==> src/rtl/servo_ramp_ctrl.sv <==
// Clamps commanded servo widths, slews toward them once per frame, drives PWM.
// Optional SERVO_PRESET_EN adds a switch-driven MID/MIN preset command.
module servo_ramp_ctrl #(
  parameter int FRAME_CYC = 500000,
  parameter int MIN_CYC   = 12500,
  parameter int MAX_CYC   = 60000,
  parameter int STEP_CYC  = 250,
  parameter int MID_CYC   = 30000
) (
  input  logic        clk_in,
  input  logic        rst,
`ifdef SERVO_PRESET_EN
  input  logic        switch,
`endif
  input  logic        cmd_valid,
  input  logic [19:0] cmd_width,
  output logic        cmd_ready,
  output logic [19:0] cur_width,
  output logic        pwm_out,
  output logic        frame_tick,
  output logic        busy
);

  localparam logic [19:0] FLAST = 20'(FRAME_CYC - 1);
  localparam logic [19:0] MINW  = 20'(MIN_CYC);
  localparam logic [19:0] MAXW  = 20'(MAX_CYC);
  localparam logic [19:0] STEPW = 20'(STEP_CYC);

  typedef enum logic {
    IDLE,
    RAMP
  } state_t;

  state_t      state;
  state_t      state_nx;
  logic [19:0] frame_cnt;
  logic [19:0] target;
  logic [19:0] target_nx;
  logic [19:0] cur_nx;
  logic [19:0] clamped;
  logic [19:0] diff;
  logic [19:0] step_w;
  logic [19:0] stepped;
  logic [19:0] ld_width;
  logic        ld_valid;
  logic        xfer;
  logic        go_up;

  assign frame_tick = (frame_cnt == FLAST);
  assign cmd_ready  = (state == IDLE);
  assign busy       = (state == RAMP);
  assign xfer       = cmd_valid && cmd_ready;

  always_ff @(posedge clk_in) begin
    if (rst) begin
      frame_cnt <= '0;
      pwm_out   <= 1'b0;
    end else begin
      frame_cnt <= frame_tick ? '0 : frame_cnt + 20'd1;
      pwm_out   <= (frame_cnt < cur_width);
    end
  end

  always_comb begin
    clamped = cmd_width;
    unique case (1'b1)
      (cmd_width < MINW): clamped = MINW;
      (cmd_width > MAXW): clamped = MAXW;
      default:            clamped = cmd_width;
    endcase
  end

  // Difference taken only in its non-negative direction, so no wrap.
  always_comb begin
    go_up   = (cur_width < target);
    diff    = go_up ? (target - cur_width)
                    : (cur_width - target);
    step_w  = (diff < STEPW) ? diff : STEPW;
    stepped = go_up ? (cur_width + step_w)
                    : (cur_width - step_w);
  end

`ifdef SERVO_PRESET_EN
  localparam logic [19:0] MIDW = 20'(MID_CYC);

  logic sw_s1;
  logic sw_s2;
  logic sw_prev;
  logic pend;
  logic pre_req;
  logic pre_go;

  assign pre_req = pend || (sw_s2 != sw_prev);
  assign pre_go  = pre_req && cmd_ready && !xfer;

  always_ff @(posedge clk_in) begin
    if (rst) begin
      sw_s1   <= 1'b0;
      sw_s2   <= 1'b0;
      sw_prev <= 1'b0;
      pend    <= 1'b0;
    end else begin
      sw_s1   <= switch;
      sw_s2   <= sw_s1;
      sw_prev <= sw_s2;
      pend    <= pre_req && !pre_go;
    end
  end

  // External transfer wins; preset waits for a free IDLE cycle.
  assign ld_valid = xfer || pre_go;
  assign ld_width = xfer ? clamped
                  : (sw_s2 ? MIDW : MINW);
`else
  assign ld_valid = xfer;
  assign ld_width = clamped;
`endif

  always_comb begin
    state_nx  = state;
    target_nx = target;
    cur_nx    = cur_width;
    case (state)
      IDLE: begin
        if (ld_valid && (ld_width != cur_width)) begin
          target_nx = ld_width;
          state_nx  = RAMP;
        end
      end
      RAMP: begin
        if (frame_tick) begin
          cur_nx = stepped;
          if (stepped == target) begin
            state_nx = IDLE;
          end
        end
      end
    endcase
  end

  always_ff @(posedge clk_in) begin
    if (rst) begin
      state     <= IDLE;
      target    <= MINW;
      cur_width <= MINW;
    end else begin
      state     <= state_nx;
      target    <= target_nx;
      cur_width <= cur_nx;
    end
  end

endmodule
==> config.mk <==
export PLATFORM = asap7
export DESIGN_NAME = servo_ramp_ctrl
export DESIGN_NICKNAME = d
export VERILOG_FILES = /design/src/rtl/servo_ramp_ctrl.sv
export SDC_FILE = /design/constraint.sdc
export NUM_CORES = 1
export LEC_CHECK = 0
export ABC_CLOCK_PERIOD_IN_PS = 1385
export BUFFER_PORTS_ARGS = -buffer_cell BUFx2_ASAP7_75t_R
export CORE_MARGIN = 1.2
export CORE_UTILIZATION = 51
export CORNER = TC
export CTS_CLUSTER_SIZE = 16
export DETAILED_ROUTE_END_ITERATION = 12
export GPL_TIMING_DRIVEN = 0
export PLACE_DENSITY_LB_ADDON = 0.08
export SLEW_MARGIN = 10
export SYNTH_ARGS = -nofsm -noshare
export SYNTH_HDL_FRONTEND = slang
export SYNTH_SLANG_ARGS = --single-unit
export TNS_END_PERCENT = 20
==> constraint.sdc <==
# times in ps, capacitances in fF
create_clock -name clk_in -period 1385 [get_ports clk_in]
set_input_delay 277 -clock clk_in [delete_from_list [all_inputs] [get_ports clk_in]]
set_output_delay 277 -clock clk_in [all_outputs]
set_load 2 [all_outputs]
Yosys cells after proc, flatten, opt, wreduce, memory -nomap -nowiden
Index checks and enable logic that the tools add are counted.

word-level totals
  bits in registers = 62
  input port bits = 23
  output and inout bits = 24
  word-level logic and storage cells = 32

cells by class
  $add $sub $neg = 5
  magnitude comparators = 5
  equality and inequality tests = 3
  multiplexer cells = 8
  bitwise operators = 1
  reductions and logical operators = 5

operators with widths
  operator                                                                           count
  20-bit two-way mux                                                                 3
  20-bit subtractor                                                                  3
  20-bit < comparator                                                                2
  20-bit case mux with 2 select lines                                                1
  20-bit by 1-bit adder with 20-bit output, second input constant                    1
  20-bit adder                                                                       1
  20-bit by 19-bit == test with 1-bit output, second input constant                  1
  20-bit == test                                                                     1
  20-bit by 16-bit greater-than comparator with 1-bit output, second input constant  1
  20-bit by 14-bit < comparator with 1-bit output, second input constant             1
  20-bit by 8-bit < comparator with 1-bit output, second input constant              1
  20-bit != test                                                                     1
  2-bit AND reduction                                                                2
  1-bit two-way mux                                                                  3
  1-bit logical AND                                                                  2
  1-bit case mux with 2 select lines                                                 1
  2-bit OR reduction                                                                 1
  1-bit NOT                                                                          1

Logic depth before layout (Yosys ltp)
Gate-level depths: netlist of run 1.

  depth after elaboration = 10
  gate-level depth with buffers = 32
  gate-level depth less buffers = 31

Worst setup path before layout of run 1
Ideal clock, no wire load.

  path type = register to register
  start = reg cur_width[1]
  end = reg state (netlist: busy)
  setup time = 6.2 ps
  arrival = 1074.2 ps
  required time = 1378.8 ps
  slack = 304.6 ps
  cell stages (with the launch flop) = 31
  buffers on the path = 1
  period minus slack after synthesis = 1080.4 ps
  path through = DFFHQNx1 INVx1 FAx1 INVx1 AO221x1 AO32x1 AO221x2 AOI211x1 BUFx6f AO32x1 AND2x2 OR4x1 OR3x1 AND3x1 AND2x2 FAx1 INVx1 FAx1 AND2x2 AO21x1 AND2x2 AOI221x1 AO31x2 MAJx2 AO21x1 XNOR2x2 XNOR2x2 OR5x1 OR5x1 OR5x1 OA31x2

on the way
  cells in the longest elaborated chain, start to end = 10
  elaborated cells on any way between the ends = 16
  those cells by class = 4 x add/sub; 2 x order compare; 2 x eq/ne; 7 x mux; 1 x reduce/logical

RTL lines
  item                                               RTL line  text
  from (decl)                                        18        output logic [19:0] cur_width,
  from (signal assigned)                             149       cur_width <= cur_nx;
  20-bit subtractor (tied with other cells)          77        : (cur_width - target);
  20-bit two-way mux                                 76        diff = go_up ? (target - cur_width)
  20-bit by 8-bit < comparator with 1-bit output     78        step_w = (diff < STEPW) ? diff : STEPW;
  20-bit two-way mux                                 78
  20-bit subtractor or 20-bit adder (tied branches)  80, 79
  20-bit two-way mux                                 79        stepped = go_up ? (cur_width + step_w)
  20-bit == test                                     133       if (stepped == target) begin
  1-bit two-way mux                                  133
  1-bit two-way mux                                  131       if (frame_tick) begin
  1-bit case mux with 2 select lines *               123       case (state)
  to (signal assigned)                               147       state <= state_nx;
  to (decl)                                          34        state_t state;

Every way passes the cells marked *; elsewhere a longest branch is shown, timed or not.
A chain may end at the register's enable or synchronous reset.

Final worst setup path of run 1
Same ends and word-level chain as after synthesis.

==> impl_metrics.csv, run 1 <==
group,metric,value,unit
cts,clk-insertion-delay-late,64,ps
global_routing,grt_start_max_net_pins,12,
setup_path,r2r_start,"cur_width[1]",
yosys,ys_seq_area_share,15.46,%
floorplan,die-area,290.5,sq um
layout,diodes,0,
floorplan,dieWidth,17.04,um
power_and_ir_drop,swShare,37.51,%
yosys,synth_ff_type,"DFFHQNx1",
sta,setup_tns,0,ps
yosys,yosys.cell_types.count,50,
sta,post-route-min-period,1212,ps
sta,setup_slack,173.4,ps
route,wl_m3,1.473,mm
power_and_ir_drop,clockPowerShare,22.9,%
global_routing,busiest_layer,"M2",
cts,clock_sinks,58,
sta,rsz0062_at_grt,"false",
route,ant_nets,0,
global_routing,grtUsagem4,1.856,%
layout,nNetsFinal,1015,
cts,cts_buffer_depth,2,
power_and_ir_drop,intPower,0.1368,mW
floorplan,start_util,52.42,%
layout,final_common_cell,"BUFx2",
yosys,ys_seq_elements,58,
route,routed_wirelength,2.953,mm
global_routing,grt_util_all_layers,12.19,%
global_routing,grt_pass1_vias,8197,
setup_path,rr_endpoint,"busy",
setup_path,start_kind,"register",
layout,layout_common_cells,"BUFx2, NAND2x1, AND2x2",
sta,hold_violations,0,
yosys,synth_area,109.4,sq um
power_and_ir_drop,power.density,1856,nW/um^2
setup_path,rr_worst_depth,29,
power_and_ir_drop,seq_power_share,23.9,%
cts,cts_made_buffers,9,
global_routing,use_m3,25.94,%
yosys,syn-instance-count,932,
power_and_ir_drop,p_comb_share,53.1,%
cts,clk_pin_slew,24,ps
setup_path,cp_data_required_time,1444,ps
setup_path,r2r_slack,173,ps
setup_path,worstSetupPathType,"register to register",
floorplan,die_y,17.04,um
route,route.detailed.drc,0,
cts,cts_setup_buffers,0,
outcome,outcome,"completed",
setup_path,endpoint_kind,"register",
global_routing,grtUsagem2,29.05,%
placement,place_congestion,0.6534,
route,dr.pass1.iters,4,
route,vias_per_cell,8.499,
layout,drive_gt1_share,44.06,%
power_and_ir_drop,switchingPower,0.08220,mW
setup_path,cpPeakStageDelay,69,ps
layout,area_growth,7.945,%
sta,tightest_slew,132.3,ps
sta,fmax,0.8253,GHz
setup_path,worstPathArrival,1271,ps
yosys,synth.net_count,958,
cts,cts_hold_buf,0,
worst_hold_path,hold_path_class,"register to register",
route,dr_wl_m4,289,um
sta,min_period_over_period,87.48,%
floorplan,coreArea,208.6,sq um
setup_path,critPathBufInv,3,
route,vias,9349,
cts,cts_root_buffer,"BUFx4",
route,wire_per_inst,2.685,um
placement,post-dp-hpwl,2.421,mm
placement,dp_slack,185.9,ps
yosys,async_reset_ff_share,0,%
setup_path,crit_fanout,10,
cts,htree_num_levels,3,
sta,slew_headroom,58.65,%
yosys,synth_area_per_cell,0.1174,sq um
setup_path,path_delay_family,"simple AND/OR/NAND/NOR gates",
setup_path,crit_path_top_delay_cell,"AOI211x1",
sta,setup_viol,0,
worst_hold_path,hold_path.startpoint,"frame_cnt[13]",
sta,fin_skew,4.689,ps
global_routing,grt_overflow,0,
route,drtIter0Drc,222,
floorplan,pin_count,47,
power_and_ir_drop,vdd_drop_max,0.5492,mV
power_and_ir_drop,power_leakage,112.4,nW
yosys,yosysWarnings,1,
global_routing,grt_pass1_wl,4.411,mm
worst_hold_path,min_to,"frame_cnt[13]",
sta,drv_slew,0,
placement,numPortBuffers,46,
route,wl_m2,1.147,mm
cts,cts_resized,0,
cts,cts_tree,"built",
worst_hold_path,holdPathStages,2,
run,max_cap_violations,0,
floorplan,fp-row-count,53,
## stage by stage
stage          power, mW  utilization [%]  instance area (sq um)  instances  hold slack, ps
2_1_floorplan     0.1554                -                  109.4        932           69.37
3_5_place_dp      0.1699            55.51                  115.8       1084           72.87
3_3_place_gp      0.1696            55.51                  115.8       1084           72.32
4_1_cts           0.2185            56.59                  118.1       1100           73.39
6_report          0.2191            56.59                  118.1       1100           74.11
5_1_grt           0.2252            56.59                  118.1       1100           77.13
## layout make-up
type / count / area (sq um)
fillers: 1238 / 90.57
plain buffers: 51 / 4.024
well taps: 106 / 3.091
multi-input cells: 757 / 85.50
clock inverters: 3 / 0.2770
repair buffers: 46 / 3.353
flip-flops and latches: 58 / 16.91
clock buffers: 13 / 1.968
inverters: 66 / 2.945
## metal layers
metal,share of wire [%],up-vias
M4,9.8,51
M2,39,5247
M5,1.5,0
M7,0,-
M6,0,0
M3,50,546
M1,-,3505
## tightest hold or removal path, cell delays in order (launching register included)
cell and delay, ps:
DFFHQNx1 63, NAND2x1 12, AND3x1 16
## power groups by stage
| stage | logic [mW] | registers (mW) | clock network [mW] |
|---|---|---|---|
| CTS | 0.116 | 0.0524 | 0.0505 |
| floorplan | 0.101 | 0.0542 | 0 |
| finish | 0.116 | 0.0524 | 0.0502 |
| detailed placement | 0.115 | 0.0544 | 0 |
| global placement | 0.115 | 0.0544 | 0 |
| global route | 0.121 | 0.0525 | 0.0521 |
## how the worst max path moves through the flow
| stage | slack (ps) | cells after the start | start | end |
|---|---|---|---|---|
| 3_3_place_gp | 185 | 29 | cur_width[1] | busy |
| 4_1_cts | 180 | 29 | cur_width[1] | busy |
| 5_1_grt | 134 | 29 | cur_width[1] | busy |
| 2_1_floorplan | 305 | 30 | cur_width[1] | busy |
| 3_5_place_dp | 186 | 29 | cur_width[1] | busy |
| 6_report | 173 | 29 | cur_width[1] | busy |
## state kept, by name, summed over array words and instances (netlist names)
signal	count
busy	1
target	16
frame_cnt	20
cur_width	20
pwm_out	1
## kinds of logic after synthesis
| logic type | synth area share [%] |
|---|---|
| xor+xnor | 11.21 |
| fa+ha+maj | 3.079 |
| simple gates | 32.79 |
| buf+inv | 6.372 |
| flops | 15.46 |
| compound gates | 31.09 |
## cell usage after synthesis, types with 12 or more instances
cell	instances	share of area (%)
AND2x2	76	6.1
AO21x1	67	5.4
BUFx2	42	2.8
OR5x1	12	1.3
AO221x1	16	2.1
MAJx2	21	2.5
NOR2x1	15	1.2
OR4x1	12	1.1
OR3x1	47	3.8
AO32x1	14	1.5
XOR2x2	17	2.5
AOI21x1	22	2.3
AND3x1	52	4.2
DFFHQNx1	58	15
OA211x2	39	4.2
OR2x2	39	3.1
OA21x2	35	3.3
INVx1	62	2.5
XNOR2x2	54	7.9
AND4x1	19	1.8
NAND2x1	79	6.3
OAI21x1	23	2.5
No activity file was read; power rests on OpenSTA's default activity.
==> run 2: changes to the inputs <==
--- a/config.mk
+++ b/config.mk
@@ -7,6 +7,7 @@
 export LEC_CHECK = 0
 export ABC_CLOCK_PERIOD_IN_PS = 1385
 export BUFFER_PORTS_ARGS = -buffer_cell BUFx2_ASAP7_75t_R
+export CORE_ASPECT_RATIO = 1.2
 export CORE_MARGIN = 1.2
 export CORE_UTILIZATION = 51
 export CORNER = TC
==> run 2 against run 1 <==
Against the previous run:
- worst setup slack worse by 9.2 ps
- wire length is 0.41% lower
- critical endpoint unchanged
- first-iteration DRC count is 14% lower
- non-clock buffer count stayed put
- die area is 0.10% higher
- clock skew is 0.94 ps lower
- register-to-register slack worse by 9 ps
- hold slack worse by 2.1 ps
- sequential share of layout area hardly changed
==> impl_metrics.csv, run 2 (synthesized netlist as in run 1, its figures left out) <==
group,metric,value,unit
outcome,outcome,"completed",
cts,cts_hold_buf,0,
floorplan,die_y,18.44,um
cts,cts_made_buffers,9,
setup_path,worstSetupPathType,"register to register",
route,wire_per_inst,2.650,um
layout,final_cells,1110,
setup_path,critPathLaunch,"cur_width[1]",
placement,post-place-cells,1094,
setup_path,crit_fanout,10,
floorplan,fp-row-count,58,
sta,setup_viol,0,
power_and_ir_drop,power_leakage,111.8,nW
route,vias_per_cell,8.210,
cts,cts_tree,"built",
power_and_ir_drop,vdd_drop_max,0.4902,mV
setup_path,worstPathArrival,1280,ps
setup_path,crit_path_top_delay_cell,"AOI211x1",
floorplan,pin_count,47,
global_routing,grt_pass1_vias,8142,
floorplan,die-area,290.8,sq um
run,max_cap_violations,0,
sta,rsz0062_at_grt,"false",
cts,cts_setup_buffers,0,
global_routing,grt_start_max_net_pins,11,
floorplan,dieWidth,15.77,um
worst_hold_path,hold_path_class,"register to register",
power_and_ir_drop,power.density,1804,nW/um^2
layout,diodes,0,
layout,drive_gt1_share,44.06,%
route,dr.pass1.iters,4,
setup_path,r2r_start,"cur_width[1]",
cts,cts_root_buffer,"BUFx4",
sta,slew_headroom,56.40,%
route,vias,9113,
placement,numPortBuffers,46,
floorplan,coreArea,208.0,sq um
setup_path,start_kind,"register",
layout,layout_common_cells,"BUFx2, NAND2x1, AND2x2",
floorplan,start_util,52.58,%
cts,cts_buffer_depth,2,
setup_path,rr_worst_depth,29,
layout,reg.largest.list,"cur_width: 20 flops, frame_cnt: 20 flops, target: 16 flops",
layout,area_growth,7.892,%
setup_path,cp-endpoint,"busy",
layout,final_common_cell,"BUFx2",
global_routing,grt_util_all_layers,12.03,%
placement,post-dp-hpwl,2.435,mm
cts,clock_sinks,58,
route,ant_nets,0,
setup_path,rr_endpoint,"busy",
cts,clk_pin_slew,23,ps
route,drtIter0Drc,192,
sta,drv_slew,0,
global_routing,grt_overflow,0,
setup_path,endpoint_kind,"register",
layout,fin_util,56.73,%
setup_path,cpPeakStageDelay,72,ps
placement,place_congestion,0.6175,
cts,cts_resized,0,
route,route.detailed.drc,0,
layout,nFillCells,1265,
global_routing,grt_pass1_wl,4.406,mm
sta,hold_violations,0,
cts,htree_num_levels,3,
cts,clk-insertion-delay-late,64,ps
setup_path,r2r_slack,164,ps
layout,nNetsFinal,1015,
sta,fin_skew,3.749,ps
setup_path,cp_data_required_time,1444,ps
sta,setup_tns,0,ps
sta,post-route-min-period,1221,ps
sta,tightest_slew,139.5,ps
sta,min_period_over_period,88.14,%
route,routed_wirelength,2.941,mm
sta,fmax,0.8191,GHz
## run 2: layout make-up
class | count | area (sq um) | area share (%)
multi-input cells | 757 | 85.50 | 72.45
flip-flops and latches | 58 | 16.91 | 14.33
plain buffers | 51 | 4.024 | 3.410
well taps | 116 | 3.383 | 2.866
repair buffers | 46 | 3.353 | 2.842
inverters | 66 | 2.945 | 2.496
clock buffers | 14 | 1.720 | 1.458
clock inverters | 2 | 0.1750 | 0.1483
## run 2: through the flow
stage / hold slack, ps / power (mW) / instance area [sq um] / setup slack [ps]
6_report: 72.06 / 0.2129 / 118.0 / 164.2
5_1_grt: 76.07 / 0.2184 / 118.0 / 127.9
4_1_cts: 72.27 / 0.2116 / 118.0 / 175.4
3_5_place_dp: 72.19 / 0.1701 / 116.1 / 182.4
3_3_place_gp: 71.87 / 0.1696 / 116.1 / 183.5
2_1_floorplan: 69.37 / 0.1554 / 109.4 / 304.6
## run 2: how the worst min path moves through the flow
stage | startpoint | endpoint | slack [ps] | cells after the start
6_report | frame_cnt[2] | frame_cnt[2] | 72 | 2
5_1_grt | frame_cnt[13] | frame_cnt[13] | 76 | 2
4_1_cts | frame_cnt[2] | frame_cnt[2] | 72 | 2
3_5_place_dp | frame_cnt[2] | frame_cnt[2] | 72 | 2
3_3_place_gp | frame_cnt[2] | frame_cnt[2] | 72 | 2
2_1_floorplan | frame_cnt[13] | frame_cnt[13] | 69 | 2
## run 2: where the power goes
| group | switching (mW) | total, mW | internal (mW) | leakage [nW] |
|---|---|---|---|---|
| registers | 0.00176 | 0.0524 | 0.0507 | 12.7 |
| clock network | 0.0203 | 0.0437 | 0.0234 | 2.40 |
| logic | 0.0595 | 0.117 | 0.0572 | 96.6 |
| total | 0.0816 | 0.213 | 0.131 | 112 |
## run 2: critical path: cells and delay by family (launching register included)
kind	cells	cell delay [ps]
compound gates	10	388
buf+inv	3	98
flops	1	64
fa+ha+maj	3	122
xor+xnor	3	90
simple gates	10	435
## run 2: per-layer routing
layer,vias up,track usage [%],wire (um)
M1,3502,-,-
M2,5076,26.21,1065
M3,485,27.40,1589
M4,50,1.726,230
M5,0,2.226,56
M6,0,0,0
M7,-,0,0
==> run 3: changes to the inputs <==
--- a/config.mk
+++ b/config.mk
@@ -6,15 +6,16 @@
 export NUM_CORES = 1
 export LEC_CHECK = 0
 export ABC_CLOCK_PERIOD_IN_PS = 1385
-export BUFFER_PORTS_ARGS = -buffer_cell BUFx2_ASAP7_75t_R
 export CORE_ASPECT_RATIO = 1.2
 export CORE_MARGIN = 1.2
 export CORE_UTILIZATION = 51
 export CORNER = TC
 export CTS_CLUSTER_SIZE = 16
 export DETAILED_ROUTE_END_ITERATION = 12
+export DONT_BUFFER_PORTS = 1
 export GPL_TIMING_DRIVEN = 0
-export PLACE_DENSITY_LB_ADDON = 0.08
+export PLACE_DENSITY = 0.69
+export SETUP_SLACK_MARGIN = 20.0
 export SLEW_MARGIN = 10
 export SYNTH_ARGS = -nofsm -noshare
 export SYNTH_HDL_FRONTEND = slang
==> run 3 against run 2 <==
Against the previous run:
- sequential power is essentially flat
- global-route usage shrank 0.29 points
- combinational power is essentially flat
==> impl_metrics.csv, run 3 (synthesized netlist as in run 1, its figures left out) <==
group,metric,value,unit
setup_path,crit_fanout,10,
cts,clk-insertion-delay-late,63,ps
cts,clk_pin_slew,23,ps
route,route.detailed.drc,0,
layout,final_cells,1064,
sta,slew_headroom,58.05,%
global_routing,grt_pass1_vias,8030,
layout,final_common_cell,"NAND2x1",
worst_hold_path,hold_path.startpoint,"frame_cnt[13]",
route,drtIter0Drc,244,
setup_path,cp.depth,29,
worst_hold_path,holdPathStages,2,
worst_hold_path,hold_path_class,"register to register",
sta,rsz0062_at_grt,"false",
cts,cts_resized,0,
layout,fin_area,115.1,sq um
layout,reg.largest.list,"cur_width: 20 flops, frame_cnt: 20 flops, target: 16 flops",
route,ant_nets,0,
sta,setup_tns,0,ps
power_and_ir_drop,vdd_drop_max,0.6243,mV
global_routing,grt_pass1_wl,4.310,mm
layout,area_growth,5.265,%
sta,drv_slew,0,
placement,place_area,112.8,sq um
cts,cts_buffer_depth,2,
run,max_cap_violations,0,
global_routing,grt_overflow,0,
sta,tightest_slew,134.2,ps
setup_path,cpPeakStageDelay,70,ps
sta,post-route-min-period,1221,ps
cts,cts_made_buffers,9,
placement,post-place-cells,1048,
setup_path,worstPathArrival,1278,ps
sta,fin_skew,4.596,ps
floorplan,die-area,290.8,sq um
global_routing,grtUsagem4,2.663,%
floorplan,dieWidth,15.77,um
cts,cts_setup_buffers,0,
setup_path,r2r_start,"cur_width[1]",
setup_path,endpoint_kind,"register",
setup_path,rr_worst_depth,29,
route,routed_wirelength,2.854,mm
route,dr.pass1.iters,4,
cts,htree_num_levels,3,
layout,drive_gt1_share,41.35,%
setup_path,crit_path_top_delay_cell,"AOI211x1",
global_routing,grt_util_all_layers,11.74,%
route,wire_per_inst,2.682,um
sta,fmax,0.8192,GHz
cts,cts_hold_buf,0,
placement,place_congestion,0.6096,
cts,cts_tree,"built",
power_and_ir_drop,power_leakage,108.0,nW
floorplan,pin_count,47,
setup_path,path_delay_family,"simple AND/OR/NAND/NOR gates",
global_routing,use_m3,25.92,%
route,vias,8929,
route,wl_m3,1.500,mm
route,wl_m2,953,um
layout,nFillCells,1209,
global_routing,busiest_layer,"M3",
layout,seqCellArea,16.91,sq um
sta,min_period_over_period,88.13,%
floorplan,coreArea,208.0,sq um
layout,nNetsFinal,969,
setup_path,critPathLaunch,"cur_width[1]",
layout,diodes,0,
setup_path,start_kind,"register",
sta,hold_violations,0,
placement,numPortBuffers,0,
placement,post-dp-hpwl,2.380,mm
setup_path,critPathBufInv,3,
cts,cts_root_buffer,"BUFx4",
global_routing,grt_start_max_net_pins,11,
layout,multi_input_area,85.50,sq um
floorplan,fp-row-count,58,
layout,layout_common_cells,"NAND2x1, AND2x2, AO21x1",
setup_path,cp_data_required_time,1442,ps
route,vias_per_cell,8.392,
power_and_ir_drop,power.density,1908,nW/um^2
route,dr_wl_m4,290,um
global_routing,grtUsagem2,24.53,%
setup_path,worstSetupPathType,"register to register",
power_and_ir_drop,total_power,0.2197,mW
sta,setup_viol,0,
outcome,outcome,"completed",
cts,clock_sinks,58,
floorplan,start_util,52.58,%
floorplan,die_y,18.44,um
## run 3: changes by cell type in the layout (fill, tap and decap cells not counted)
cell	previous run	this run
BUFx24	0	2
INVx5	1	0
BUFx10	3	1
BUFx2	89	43
BUFx4f	1	2
## run 3: final timing paths
| kind | slack (ps) | endpoint |
|---|---|---|
| max | 164 | busy |
| min | 73 | frame_cnt[13] |
| max reg2reg | 164 | busy |
| min reg2reg | 73 | frame_cnt[13] |
## run 3: layer usage
metal / vias up / part of all wire (%)
M1: 3412 / -
M2: 4939 / 33
M3: 509 / 53
M4: 69 / 10
M5: 0 / 3.9
M6: 0 / 0
M7: - / 0
## run 3: area by class of cell
type	count	area share [%]
buffer	51	3.495
clock buffer	15	2.001
clock inverter	1	0.06332
inverter	66	2.558
multi-input combinational	757	74.26
sequential	58	14.69
tap	116	2.938
## run 3: stage by stage
step	hold slack (ps)	worst slack, ps	util, %
6_report	72.73	164.4	55.35
5_1_grt	76.57	124.7	55.35
4_1_cts	72.98	169.2	55.35
3_5_place_dp	72.81	176.9	54.21
3_3_place_gp	71.95	177.8	54.21
2_1_floorplan	69.37	304.6	-
## run 3: where the power goes
part	leakage (nW)	switching [mW]	total, mW	internal, mW
clock network	3.23	0.0203	0.0529	0.0326
registers	12.7	0.00180	0.0525	0.0506
logic	92.1	0.0580	0.114	0.0562
## run 3: tightest hold or removal path, delay by kind of cell, from the launching register on
family	cells	cell delay, ps
AND/OR/NAND/NOR	2	27
flip-flops	1	61
